$ cat src/rtl/float_cmp_stream.sv
// Two-stage streaming float compare with a mode-selected flag, pairwise max and running max.
// Define FLOAT_CMP_NAN_EN to treat exp all-ones / frac non-zero as NaN and add the unordered port.
module float_cmp_stream #(
    parameter int EXP_W  = 4,
    parameter int FRAC_W = 8
) (
    input  logic                    clk,
    input  logic                    rst_n,
    input  logic                    in_valid,
    output logic                    in_ready,
    input  logic [EXP_W+FRAC_W:0]   a,
    input  logic [EXP_W+FRAC_W:0]   b,
    input  logic [1:0]              mode,
    output logic                    out_valid,
    input  logic                    out_ready,
    output logic                    result,
    output logic [EXP_W+FRAC_W:0]   max_out,
`ifdef FLOAT_CMP_NAN_EN
    output logic                    unordered,
`endif
    input  logic                    clr,
    output logic [EXP_W+FRAC_W:0]   run_max,
    output logic                    run_max_valid
);

    localparam int W     = 1 + EXP_W + FRAC_W;
    localparam int MAG_W = EXP_W + FRAC_W;

    localparam logic [1:0] MODE_GT = 2'b00;
    localparam logic [1:0] MODE_LT = 2'b01;
    localparam logic [1:0] MODE_EQ = 2'b10;
    localparam logic [1:0] MODE_GE = 2'b11;

    // Monotonic unsigned key; a zero magnitude is always treated as positive so +0 == -0.
    function automatic logic [W-1:0] order_key(input logic [W-1:0] x);
        logic [MAG_W-1:0] mag;
        logic             neg;
        mag = x[MAG_W-1:0];
        neg = x[W-1] && (mag != '0);
        return neg ? {1'b0, ~mag} : {1'b1, mag};
    endfunction

    function automatic logic mode_select(input logic [1:0] m, input logic gt,
                                         input logic lt, input logic eq);
        logic r;
        case (m)
            MODE_GT: r = gt;
            MODE_LT: r = lt;
            MODE_EQ: r = eq;
            MODE_GE: r = gt | eq;
            default: r = 1'b0;
        endcase
        return r;
    endfunction

`ifdef FLOAT_CMP_NAN_EN
    function automatic logic is_nan(input logic [W-1:0] x);
        return (&x[MAG_W-1:FRAC_W]) && (|x[FRAC_W-1:0]);
    endfunction
`endif

    logic           s1_free;
    logic           s2_free;
    logic           in_fire;
    logic           out_fire;

    logic           vld_p1_q, vld_p1_d;
    logic [W-1:0]   key_a_p1_q, key_b_p1_q;
    logic [W-1:0]   a_p1_q, b_p1_q;
    logic [1:0]     mode_p1_q;
`ifdef FLOAT_CMP_NAN_EN
    logic           nan_a_p1_q, nan_b_p1_q;
    logic           unord_p2_q, unord_p2_d;
`endif

    logic           vld_p2_q, vld_p2_d;
    logic           result_p2_q, result_p2_d;
    logic [W-1:0]   max_p2_q, max_p2_d;

    logic           cmp_result;
    logic [W-1:0]   cmp_max;
    logic           cmp_unord;

    logic [W-1:0]   run_max_q, run_max_d;
    logic           run_vld_q, run_vld_d;
    logic [W-1:0]   base_max;
    logic           base_vld;
    logic           max_ok;

    assign s2_free  = !vld_p2_q || out_ready;
    assign s1_free  = !vld_p1_q || s2_free;
    assign in_ready = s1_free;
    assign in_fire  = in_valid && s1_free;
    assign out_fire = vld_p2_q && out_ready;

    // ---- Stage 1: capture keys, raw operands and mode ----
    always_comb begin
        vld_p1_d = vld_p1_q;
        if (s1_free) begin
            vld_p1_d = in_valid;
        end
    end

    always_ff @(posedge clk or negedge rst_n) begin
        if (!rst_n) begin
            vld_p1_q <= 1'b0;
        end else begin
            vld_p1_q <= vld_p1_d;
        end
    end

    always_ff @(posedge clk) begin
        if (in_fire) begin
            key_a_p1_q <= order_key(a);
            key_b_p1_q <= order_key(b);
            a_p1_q     <= a;
            b_p1_q     <= b;
            mode_p1_q  <= mode;
`ifdef FLOAT_CMP_NAN_EN
            nan_a_p1_q <= is_nan(a);
            nan_b_p1_q <= is_nan(b);
`endif
        end
    end

    // ---- Stage 2: compare keys, select flag and larger operand ----
    always_comb begin
        cmp_unord  = 1'b0;
        cmp_result = mode_select(mode_p1_q,
                                 key_a_p1_q > key_b_p1_q,
                                 key_a_p1_q < key_b_p1_q,
                                 key_a_p1_q == key_b_p1_q);
        cmp_max    = (key_b_p1_q > key_a_p1_q) ? b_p1_q : a_p1_q;
`ifdef FLOAT_CMP_NAN_EN
        cmp_unord = nan_a_p1_q || nan_b_p1_q;
        if (cmp_unord) begin
            cmp_result = 1'b0;
            cmp_max    = (nan_a_p1_q && !nan_b_p1_q) ? b_p1_q : a_p1_q;
        end
`endif
    end

    always_comb begin
        vld_p2_d    = vld_p2_q;
        result_p2_d = result_p2_q;
        max_p2_d    = max_p2_q;
`ifdef FLOAT_CMP_NAN_EN
        unord_p2_d  = unord_p2_q;
`endif
        if (s2_free) begin
            vld_p2_d = vld_p1_q;
            if (vld_p1_q) begin
                result_p2_d = cmp_result;
                max_p2_d    = cmp_max;
`ifdef FLOAT_CMP_NAN_EN
                unord_p2_d  = cmp_unord;
`endif
            end
        end
    end

    always_ff @(posedge clk or negedge rst_n) begin
        if (!rst_n) begin
            vld_p2_q    <= 1'b0;
            result_p2_q <= 1'b0;
            max_p2_q    <= '0;
`ifdef FLOAT_CMP_NAN_EN
            unord_p2_q  <= 1'b0;
`endif
        end else begin
            vld_p2_q    <= vld_p2_d;
            result_p2_q <= result_p2_d;
            max_p2_q    <= max_p2_d;
`ifdef FLOAT_CMP_NAN_EN
            unord_p2_q  <= unord_p2_d;
`endif
        end
    end

    // ---- Running maximum: clear takes effect before a coincident handshake ----
    always_comb begin
        max_ok = 1'b1;
`ifdef FLOAT_CMP_NAN_EN
        max_ok = !is_nan(max_p2_q);
`endif
        base_vld  = run_vld_q && !clr;
        base_max  = clr ? '0 : run_max_q;
        run_vld_d = base_vld;
        run_max_d = base_max;
        if (out_fire && max_ok &&
            (!base_vld || (order_key(max_p2_q) > order_key(base_max)))) begin
            run_vld_d = 1'b1;
            run_max_d = max_p2_q;
        end
    end

    always_ff @(posedge clk or negedge rst_n) begin
        if (!rst_n) begin
            run_max_q <= '0;
            run_vld_q <= 1'b0;
        end else begin
            run_max_q <= run_max_d;
            run_vld_q <= run_vld_d;
        end
    end

    assign out_valid     = vld_p2_q;
    assign result        = result_p2_q;
    assign max_out       = max_p2_q;
    assign run_max       = run_max_q;
    assign run_max_valid = run_vld_q;
`ifdef FLOAT_CMP_NAN_EN
    assign unordered     = unord_p2_q;
`endif

endmodule

$ cat config.mk
export PLATFORM = ihp-sg13g2
export DESIGN_NAME = float_cmp_stream
export DESIGN_NICKNAME = d
export VERILOG_FILES = /design/src/rtl/float_cmp_stream.sv
export SDC_FILE = /design/constraint.sdc
export NUM_CORES = 1
export LEC_CHECK = 0
export BUFFER_PORTS_ARGS = -buffer_cell sg13g2_buf_2
export CELL_PAD_IN_SITES_DETAIL_PLACEMENT = 1
export CELL_PAD_IN_SITES_GLOBAL_PLACEMENT = 1
export CORE_MARGIN = 17
export CORE_UTILIZATION = 43
export CTS_BUF_LIST = sg13g2_buf_4
export DETAILED_ROUTE_END_ITERATION = 6
export PLACE_DENSITY = 0.9
export SYNTH_ARGS = -nofsm -noshare
export SYNTH_HDL_FRONTEND = slang
export SYNTH_SLANG_ARGS = --single-unit
$ cat constraint.sdc
create_clock -name clk -period 1.9 [get_ports clk]
set_input_delay 0.285 -clock clk [delete_from_list [all_inputs] [get_ports clk]]
set_output_delay 0.285 -clock clk [all_outputs]
set_load 0.02 [all_outputs]
==> results of run 1 <==
==> power by group <==
part           switching (uW)  internal, uW  total (uW)
Sequential                213          2880        3100
Clock                     445           351         796
Combinational            1550          1180        2730
Total                    2200          4420        6620
==> what timing repair did <==
action / in CTS / in global routing
pin swaps: 9 / 9
gates resized for setup: 10 / 11
endpoints found under the setup margin: 18 / 27
setup buffers: 6 / 4
==> metal layers <==
metal   global-route usage, %  routed length, um
Metal2                  26.00              13070
Metal3                  12.53               8929
Metal4                 0.5763               1249
Metal5                      0                  0
==> layout make-up <==
| cell class | instances | area (um^2) | share of cell area, % |
|---|---|---|---|
| Tie cell | 54 | 391.9 | 3.459 |
| Sequential cell | 84 | 4124 | 36.40 |
| Inverter | 19 | 105.2 | 0.9287 |
| Clock buffer | 17 | 246.8 | 2.178 |
| Multi-Input combinational cell | 464 | 4913 | 43.36 |
| Timing Repair Buffer | 171 | 1468 | 12.95 |
| Clock inverter | 15 | 81.65 | 0.7206 |
==> placed cells by master, fill, tap and decap left out, types with 18 or more instances in the layout <==
| cell type | n |
|---|---|
| nor2_1 | 43 |
| buf_1 | 85 |
| inv_1 | 33 |
| and2_1 | 44 |
| tiehi | 54 |
| nand2_1 | 56 |
| a21o_1 | 41 |
| nand2b_1 | 20 |
| buf_4 | 22 |
| o21ai_1 | 53 |
| buf_2 | 78 |
| a221oi_1 | 18 |
| dfrbpq_1 | 79 |
| nor3_1 | 33 |
| mux2_1 | 28 |
| a21oi_1 | 21 |
==> logic make-up (layout without fill, tap and decap cells) <==
group | Yosys count | in the layout | synth area share [%]
AND/OR/NAND/NOR | 269 | 269 | 25.43
AO/OA/AOI/OAI | 143 | 143 | 16.41
flip-flops | 84 | 84 | 43.24
buffers and inverters | 62 | 222 | 5.834
multiplexers | 28 | 28 | 5.339
XOR/XNOR | 24 | 24 | 3.661
other | 1 | 54 | 0.07626
==> state kept, by name, indices dropped and copies added, names as in the netlist <==
signal         count
a_p1_q            13
b_p1_q            13
key_a_p1_q        13
key_b_p1_q        13
max_out           13
mode_p1_q          2
out_valid          1
result             1
run_max           13
run_max_valid      1
vld_p1_q           1
==> worst register-to-register path, delay by kind of cell (launching register included) <==
| kind | cells | stage delay [ps] |
|---|---|---|
| flops | 1 | 230 |
| buf+inv | 5 | 560 |
| compound gates | 5 | 640 |
| simple gates | 4 | 480 |
==> per-stage QoR <==
stage	instance area [um^2]	util (%)	hold slack [ps]	worst slack, ps	instances
floorplan	9907	-	273.5	-3.699	664
global placement	10820	50.78	274.1	-118.9	782
detailed placement	10820	50.78	282.7	-179.1	782
CTS	11240	52.76	137.2	-92.88	820
global route	11330	53.19	125.0	-303.4	824
finish	11330	53.19	154.9	-138.5	824
==> worst max path at each step <==
stage                startpoint          to  slack [ps]  cells after the start
finish              run_max[12]  run_max[6]        -140                     14
global route        run_max[12]  run_max[0]        -300                     14
CTS                  run_max[6]  run_max[6]         -90                     15
detailed placement  run_max[12]  run_max[0]        -180                     14
global placement    run_max[12]  run_max[5]        -120                     14
floorplan            run_max[5]  run_max[4]          -4                     13
==> qor.yml, run 1 <==
outcome:
  status: "finished, violations left"
  violations: "fanout limit, setup timing"
final_layout:
  drive_gt1_share_pct: 15.53
  area_growth_pct: 19.07
  nFillCells: 1535
  final_nets: 844
  n_antenna_cell: 0
floorplanning:
  core_mm2: 0.02130
  taps: 0
  die_h_um: 182.8
  row_count: 38
  die_x_um: 182.8
  io_pins: 63
  start_util_pct: 44.67
  die-area_mm2: 0.03340
clock_tree:
  cts_tree: "built"
  root_buffer: "buf_4"
  hold_buffers: 0
  clk_pin_slew_ps: 50
  worstSkewPairLatency_ps: 300
  tritoncts.num_buffers: 17
  h-tree-depth: 4
  cts.sinks: 84
  clockBufferDepth: 2
timing:
  setup-tns-final_ps: -1488
  setup-violations-final: 13
  fin_ws_ps: -138.5
  worst_slew_pin_slew_ps: 317.7
  period_share_pct: 107.3
  skew_ps: 9.558
  max_freq_ghz: 0.4906
  max_slew_margin_pct: 87.33
  min_period_ps: 2038
  drv_slew: 0
  drv_fanout: 1
  hold_violations: 0
  rsz0062_at_grt: "true"
critical_path:
  endpoint_kind: "register"
  cp_num_buf_inv: 5
  cpMaxStageDelayCell: "a221oi_1"
  slowest_delay_ps: 300
  r2r_slack_ps: -140
  crit_chain: "buf_1 -> inv_2 -> nand2_1 -> a221oi_1 -> a21oi_2 -> nor4_2 -> nand4_1 -> buf_2 -> o21ai_1 -> buf_1 -> a21oi_2 -> buf_4 -> and2_1 -> a21o_1"
  cp_data_arrival_time_ps: 2230
  critPathTopFamily: "compound AO/OA/AOI/OAI gates"
  crit_path_start_kind: "register"
  r2r_end: "run_max[6]"
  reg2reg_depth: 14
  criticalPathCategory: "register to register"
  critPathMaxFanout: 7
  required_ps: 2090
  worstReg2RegStart: "run_max[12]"
routing:
  drt_wl_total_mm: 23.24
  vias_per_cell: 6.225
  ant_nets: 0
  drt_pass1_iterations: 5
  drt_iter0_drc: 400
  route.detailed.drc: 0
  avgRoutedWirePerCell_um: 28.21
  num_vias: 5129
job:
  drv_cap: 0
place:
  io_buffers: 62
  gp_congestion: 0.5081
  hpwl_mm: 18.54
min_path:
  hold_start: "in_valid"
  hold_path_depth: 2
  holdPathEnd: "vld_p1_q"
  hp-class: "primary input to register"
logic_synthesis:
  synth_seq_cells: 84
  synthTopCellsByArea: "dfrbpq_1 (43%), a21o_1 (5.5%), mux2_1 (5.3%), o21ai_1 (5.1%), nand2_1 (4.3%)"
  post-synth-top-area-fraction_pct: 43.24
  seq_area_frac_synth_pct: 43.24
  ys_dominant_reg_cell: "dfrbpq_1"
  syn_area_mm2: 0.009517
  ys_types: 34
  synth_commonest_cells: "dfrbpq_1 (84), nand2_1 (57), o21ai_1 (53)"
  synth_cells: 611
  yosys_warnings: 1
  synth.most_common_cell: "dfrbpq_1"
  synth_area_leader_cell: "dfrbpq_1"
  syn_area_per_cell_um2: 15.58
power:
  p_leak_uw: 0.5851
  power_uw: 6621
  peakVddDrop_mv: 15.85
  power.density_mw_per_mm2: 584.3
global_routing:
  track_usage_pct: 9.363
  antenna_found_initial: 0
  grt_pass1_vias: 5135
  grt_overflow: 0
  grt_max_degree: 17
  grt_pass1_wl_mm: 35.91
Note: power is estimated with default switching activity, not from simulation.
==> run 2: changes to the inputs <==
--- a/config.mk
+++ b/config.mk
@@ -9,10 +9,10 @@
 export CELL_PAD_IN_SITES_DETAIL_PLACEMENT = 1
 export CELL_PAD_IN_SITES_GLOBAL_PLACEMENT = 1
 export CORE_MARGIN = 17
-export CORE_UTILIZATION = 43
+export CORE_UTILIZATION = 48
 export CTS_BUF_LIST = sg13g2_buf_4
 export DETAILED_ROUTE_END_ITERATION = 6
-export PLACE_DENSITY = 0.9
+export PLACE_DENSITY = 0.94
 export SYNTH_ARGS = -nofsm -noshare
 export SYNTH_HDL_FRONTEND = slang
 export SYNTH_SLANG_ARGS = --single-unit
==> constraint.sdc (replaced) <==
create_clock -name clk -period 2.16 [get_ports clk]
set_input_delay 0.324 -clock clk [delete_from_list [all_inputs] [get_ports clk]]
set_output_delay 0.324 -clock clk [all_outputs]
set_load 0.02 [all_outputs]
==> run 2 against run 1 <==
The flow finishes with violations (fanout limit). Worst setup slack better by 230 ps. Register-to-register slack gained 230 ps. Routed wire length is 3.0% lower. Final area fell by 3.2%. Count of clock-buffer cells in the layout unchanged. Worst hold slack gained 41 ps. Cell count fell by 5.1%. Total power decreased by 14%. Maximum frequency is 1.4% lower. Critical path depth down 1. Largest power group unchanged.
==> qor.yml, run 2 (synthesis results as in run 1) <==
critical_path:
  reg2reg_depth: 13  # was 14
  crit_path_start_kind: "register"  # unchanged
  criticalPathCategory: "register to register"  # unchanged
  r2r_slack_ps: 90  # was -140 ps
  crit_path_end: "run_max[8]"  # was run_max[6]
  required_ps: 2340  # was 2090 ps
  worstReg2RegStart: "run_max[10]"  # was run_max[12]
  cp-startpoint: "run_max[10]"  # was run_max[12]
  cp_data_arrival_time_ps: 2250  # was 2230 ps
  critPathMaxFanout: 8  # was 7
  endpoint_kind: "register"  # unchanged
  r2r_end: "run_max[8]"  # was run_max[6]
outcome:
  status: "finished, violations left"  # unchanged
  violations: "fanout limit"  # was fanout limit, setup timing
final_layout:
  drive_gt1_share_pct: 14.58  # was 15.53%
  final_common_cell: "dfrbpq_1"  # was buf_1
  n_antenna_cell: 0  # unchanged
  final_nets: 805  # was 844
  design_area_mm2: 0.01097  # was 0.01133 mm^2
  stdcell_count: 782  # was 824
  utilization_pct: 57.52  # was 53.19%
  area_growth_pct: 15.27  # was 19.07%
  final_cell_mix: "dfrbpq_1 (81), buf_2 (72), nand2_1 (57)"  # was buf_1 (85), dfrbpq_1 (79), buf_2 (78)
timing:
  skew_ps: 12.86  # was 9.558 ps
  period_share_pct: 95.71  # was 107.3%
  drv_fanout: 1  # unchanged
  setup-violations-final: 0  # was 13
  min_period_ps: 2067  # was 2038 ps
  max_freq_ghz: 0.4837  # was 0.4906 GHz
  drv_slew: 0  # unchanged
  max_slew_margin_pct: 84.42  # was 87.33%
  hold_violations: 0  # unchanged
  worst_slew_pin_slew_ps: 390.7  # was 317.7 ps
global_routing:
  track_usage_pct: 9.996  # was 9.363%
  grt_pass1_wl_mm: 34.94  # was 35.91 mm
  grt_pass1_vias: 5055  # was 5,135
  grt_max_degree: 17  # unchanged
  grt_overflow: 0  # unchanged
  antenna_found_initial: 0  # unchanged
routing:
  ant_nets: 0  # unchanged
  drt_iter0_drc: 412  # was 400
  vias_per_cell: 6.513  # was 6.225
  avgRoutedWirePerCell_um: 28.82  # was 28.21 um
  route.detailed.drc: 0  # unchanged
  drt_pass1_iterations: 5  # unchanged
  num_vias: 5093  # was 5,129
  drt_wl_total_mm: 22.54  # was 23.24 mm
place:
  placed_cell_area_mm2: 0.01053  # was 0.01082 mm^2
  hpwl_mm: 17.94  # was 18.54 mm
  io_buffers: 62  # unchanged
  gp_congestion: 0.4961  # was 0.5081
  dp_cells: 747  # was 782
clock_tree:
  root_buffer: "buf_4"  # unchanged
  h-tree-depth: 4  # unchanged
  cts_tree: "built"  # unchanged
  clockBufferDepth: 2  # unchanged
  clk_pin_slew_ps: 50  # about the same
  cts.sinks: 84  # unchanged
  worstSkewPairLatency_ps: 300  # about the same
  tritoncts.num_buffers: 17  # unchanged
power:
  power.density_mw_per_mm2: 518.7  # was 584.3 mW/mm^2
  p_leak_uw: 0.4661  # was 0.5851 uW
  peakVddDrop_mv: 6.197  # was 15.85 mV
floorplanning:
  taps: 0  # unchanged
  die-area_mm2: 0.03056  # was 0.03340 mm^2
  die_x_um: 174.8  # was 182.8 um
  row_count: 36  # was 38
  io_pins: 63  # unchanged
  start_util_pct: 49.90  # was 44.67%
  core_mm2: 0.01907  # was 0.02130 mm^2
  die_h_um: 174.8  # was 182.8 um
job:
  drv_cap: 0  # unchanged
min_path:
  hp-class: "primary input to register"  # unchanged
[run 2: layer usage]
metal | wire, um | up-vias | GRT usage [%]
Metal1 | - | 2473 | -
Metal2 | 12740 | 2401 | 27.99
Metal3 | 8472 | 219 | 13.39
Metal4 | 1321 | 0 | 0.4438
Metal5 | 0 | - | 0
[run 2: through the flow]
| stage | TNS (ps) | setup slack (ps) | power, uW | hold slack [ps] |
|---|---|---|---|---|
| 2_1_floorplan | 0 | 146.3 | 4246 | 273.5 |
| 5_1_grt | -0.3300 | -0.3300 | 6001 | 150.8 |
| 4_1_cts | 0 | 30.74 | 5602 | 179.4 |
| 3_3_place_gp | 0 | 139.7 | 4781 | 273.6 |
| 3_5_place_dp | 0 | 2.333 | 4911 | 281.4 |
| 6_report | 0 | 92.60 | 5691 | 196.3 |
[run 2: final cells by class]
cell class              count  area, um^2
fillers                  1379        8103
repair buffers            132        1159
tie cells                  54       391.9
inverters                  19       105.2
multi-input cells         464        4881
clock buffers              17       246.8
flip-flops and latches     84        4121
clock inverters            12       65.32
[run 2: what timing repair did]
action / 4_1_cts / 5_1_grt
endpoints found under the setup margin: 9 / 13
hold buffers: 0 / 0
pin swaps: 1 / 8
setup buffers: 3 / 3
resized for setup: 0 / 18
[run 2: worst min path at each step]
stage	start	to	slack, ps	cells after the start
3_3_place_gp	result	result	270	2
3_5_place_dp	result	result	280	2
6_report	in_valid	vld_p1_q	200	2
4_1_cts	in_valid	vld_p1_q	180	2
5_1_grt	in_valid	vld_p1_q	150	2
2_1_floorplan	vld_p1_q	out_valid	270	1
[run 2: worst max-delay path, stage by stage, from the launching register on]
cell,delay [ps]
dfrbpq_1,230
nor4_2,170
and4_2,240
buf_4,130
a21oi_1,110
a21o_1,140
nor4_2,120
nand4_1,180
o21ai_1,150
buf_1,110
a21oi_2,40
buf_2,110
and2_1,100
a21o_1,130
[run 2: report_power, final]
group          switching [uW]  internal [uW]  total, uW
combinational            1280            962       2240
clock                     383            304        687
sequential                231           2540       2770
total                    1890           3800       5690
==> run 3: changes to the inputs <==
==> constraint.sdc (replaced) <==
create_clock -name clk -period 2.16 [get_ports clk]
set_input_delay 0.216 -clock clk [delete_from_list [all_inputs] [get_ports clk]]
set_output_delay 0.216 -clock clk [all_outputs]
set_load 0.02 [all_outputs]
==> run 3 against run 2 <==
Final area shrank 0.20%. Maximum frequency rose by 0.27%. Global-route usage is 0.22 points lower. Core utilization decreased by 0.11 points. Via count down 2.1%. Routed wire length fell by 2.6%. Total power about the same. Sequential power barely moved. Cell count fell by 0.38%. Clock skew barely moved. Combinational power barely moved. Clock power up 2%. The run still ends with fanout limit unresolved.
==> qor.yml, run 3 (synthesis results as in run 1) <==
place:
  gp_congestion: 0.4950  # was 0.4961
  io_buffers: 62  # unchanged
  dp_cells: 746  # was 747
  hpwl_mm: 17.68  # was 17.94 mm
  placed_cell_area_mm2: 0.01055  # was 0.01053 mm^2
clock_tree:
  tritoncts.num_buffers: 17  # unchanged
  worstSkewPairLatency_ps: 310  # was 300 ps
  clk_pin_slew_ps: 60  # was 50 ps
  clockBufferDepth: 2  # unchanged
  h-tree-depth: 4  # unchanged
  root_buffer: "buf_4"  # unchanged
  cts_tree: "built"  # unchanged
  cts.sinks: 84  # unchanged
routing:
  drt_wl_total_mm: 21.95  # was 22.54 mm
  metal2_length_mm: 12.42  # was 12.74 mm
  vias_per_cell: 6.402  # was 6.513
  route.metal3.wl_mm: 8.396  # was 8.472 mm
  drt_iter0_drc: 419  # was 412
  num_vias: 4987  # was 5,093
  avgRoutedWirePerCell_um: 28.17  # was 28.82 um
  drt_pass1_iterations: 4  # was 5
  wl_metal4_mm: 1.126  # was 1.321 mm
  ant_nets: 0  # unchanged
  route.detailed.drc: 0  # unchanged
timing:
  drv_slew: 0  # unchanged
  period_share_pct: 95.45  # was 95.71%
  drv_fanout: 1  # unchanged
  setup-tns-final_ps: 0  # unchanged
  setup-violations-final: 0  # unchanged
  max_freq_ghz: 0.4850  # was 0.4837 GHz
  max_slew_margin_pct: 86.99  # was 84.42%
  worst_slew_pin_slew_ps: 326.3  # was 390.7 ps
  hold_violations: 0  # unchanged
  min_period_ps: 2062  # was 2067 ps
  skew_ps: 13.06  # was 12.86 ps
critical_path:
  reg2reg_depth: 13  # unchanged
  criticalPathCategory: "register to register"  # unchanged
  r2r_end: "run_max[7]"  # was run_max[8]
  critPathMaxFanout: 8  # unchanged
  required_ps: 2360  # was 2340 ps
  cp_data_arrival_time_ps: 2260  # was 2250 ps
  r2r_slack_ps: 100  # was 90 ps
  endpoint_kind: "register"  # unchanged
  worstReg2RegStart: "run_max[8]"  # was run_max[10]
  crit_path_start_kind: "register"  # unchanged
floorplanning:
  io_pins: 63  # unchanged
  row_count: 36  # unchanged
  start_util_pct: 49.90  # unchanged
  die-area_mm2: 0.03056  # unchanged
  core_mm2: 0.01907  # unchanged
  die_x_um: 174.8  # unchanged
  taps: 0  # unchanged
  die_h_um: 174.8  # unchanged
global_routing:
  grt_pass1_wl_mm: 34.28  # was 34.94 mm
  track_usage_pct: 9.777  # was 9.996%
  use_metal2_pct: 27.31  # was 27.99%
  antenna_found_initial: 0  # unchanged
  use_metal3_pct: 13.05  # was 13.39%
  grt_busiest_layer: "Metal2"  # unchanged
  grt_max_degree: 17  # unchanged
  grt_overflow: 0  # unchanged
  use_metal4_pct: 0.5621  # was 0.4438%
  grt_pass1_vias: 4972  # was 5,055
power:
  power_uw: 5693  # was 5691 uW
  power.density_mw_per_mm2: 520.0  # was 518.7 mW/mm^2
  p_leak_uw: 0.4772  # was 0.4661 uW
  peakVddDrop_mv: 7.698  # was 6.197 mV
final_layout:
  final_nets: 802  # was 805
  design_area_mm2: 0.01095  # was 0.01097 mm^2
  final_cell_mix: "dfrbpq_1 (82), buf_2 (72), nand2_1 (57)"  # was dfrbpq_1 (81), buf_2 (72), nand2_1 (57)
  stdcell_count: 779  # was 782
  final_common_cell: "dfrbpq_1"  # unchanged
  ff_latch_area_mm2: 0.004119  # was 0.004121 mm^2
  nFillCells: 1342  # was 1,379
  drive_gt1_share_pct: 14.12  # was 14.58%
  n_antenna_cell: 0  # unchanged
  multi_input_area_mm2: 0.004864  # was 0.004881 mm^2
  area_growth_pct: 15.04  # was 15.27%
min_path:
  hp-class: "primary input to register"  # unchanged
  hold_start: "in_valid"  # unchanged
  hold_path_depth: 2  # unchanged
  holdPathEnd: "vld_p1_q"  # unchanged
job:
  drv_cap: 0  # unchanged
outcome:
  violations: "fanout limit"  # unchanged
  status: "finished, violations left"  # unchanged
## run 3: metrics by stage
stage | utilization [%] | setup WS (ps) | hold WS, ps
after CTS | 56.96 | 6.724 | 66.50
after global placement | 55.33 | 108.5 | 272.5
after global routing | 57.40 | -16.69 | 45.79
after detailed placement | 55.33 | 22.97 | 277.7
final | 57.40 | 98.25 | 85.73
after floorplan | - | 146.3 | 273.5
## run 3: routing by layer
metal,vias to the layer above,share of wire (%)
Metal5,-,0.0091
Metal3,163,38
Metal1,2476,-
Metal2,2346,57
Metal4,2,5.1
## run 3: worst max-delay path by stage
stage / from / end / slack, ps / cells after the start
after detailed placement: max_out[2] / run_max[7] / 20 / 12
after floorplan: run_max[5] / run_max[6] / 150 / 13
after global routing: run_max[8] / run_max[5] / -20 / 13
after CTS: max_out[3] / run_max[7] / 7 / 12
after global placement: max_out[2] / run_max[5] / 110 / 12
final: run_max[8] / run_max[7] / 100 / 13
## run 3: power by group
part,internal [uW],total [uW],switching [uW]
combinational,974,2230,1260
clock,304,703,399
sequential,2530,2760,227
total,3810,5690,1880
## run 3: worst max-delay path, stage by stage (launching register included)
cell and delay [ps]:
dfrbpq_1 240, nor3_1 170, and4_2 250, buf_2 130, a21oi_1 130, a21o_1 150
nor4_2 120, nand4_1 160, o21ai_1 140, buf_1 110, a21oi_2 40, buf_2 120
and2_1 100, a21o_1 110
## run 3: cell type report
cell class              instances  area share [%]
repair buffers                129           10.56
multi-input cells             464           44.43
clock buffers                  17           2.254
clock inverters                12          0.5966
flip-flops and latches         84           37.62
inverters                      19          0.9612
tie cells                      54           3.580
## run 3: timing repair
| item | CTS | global route |
|---|---|---|
| setup buffers | 0 | 4 |
| hold buffers | 0 | 0 |
| setup endpoints to repair | 0 | 13 |
| resized for setup | 0 | 11 |
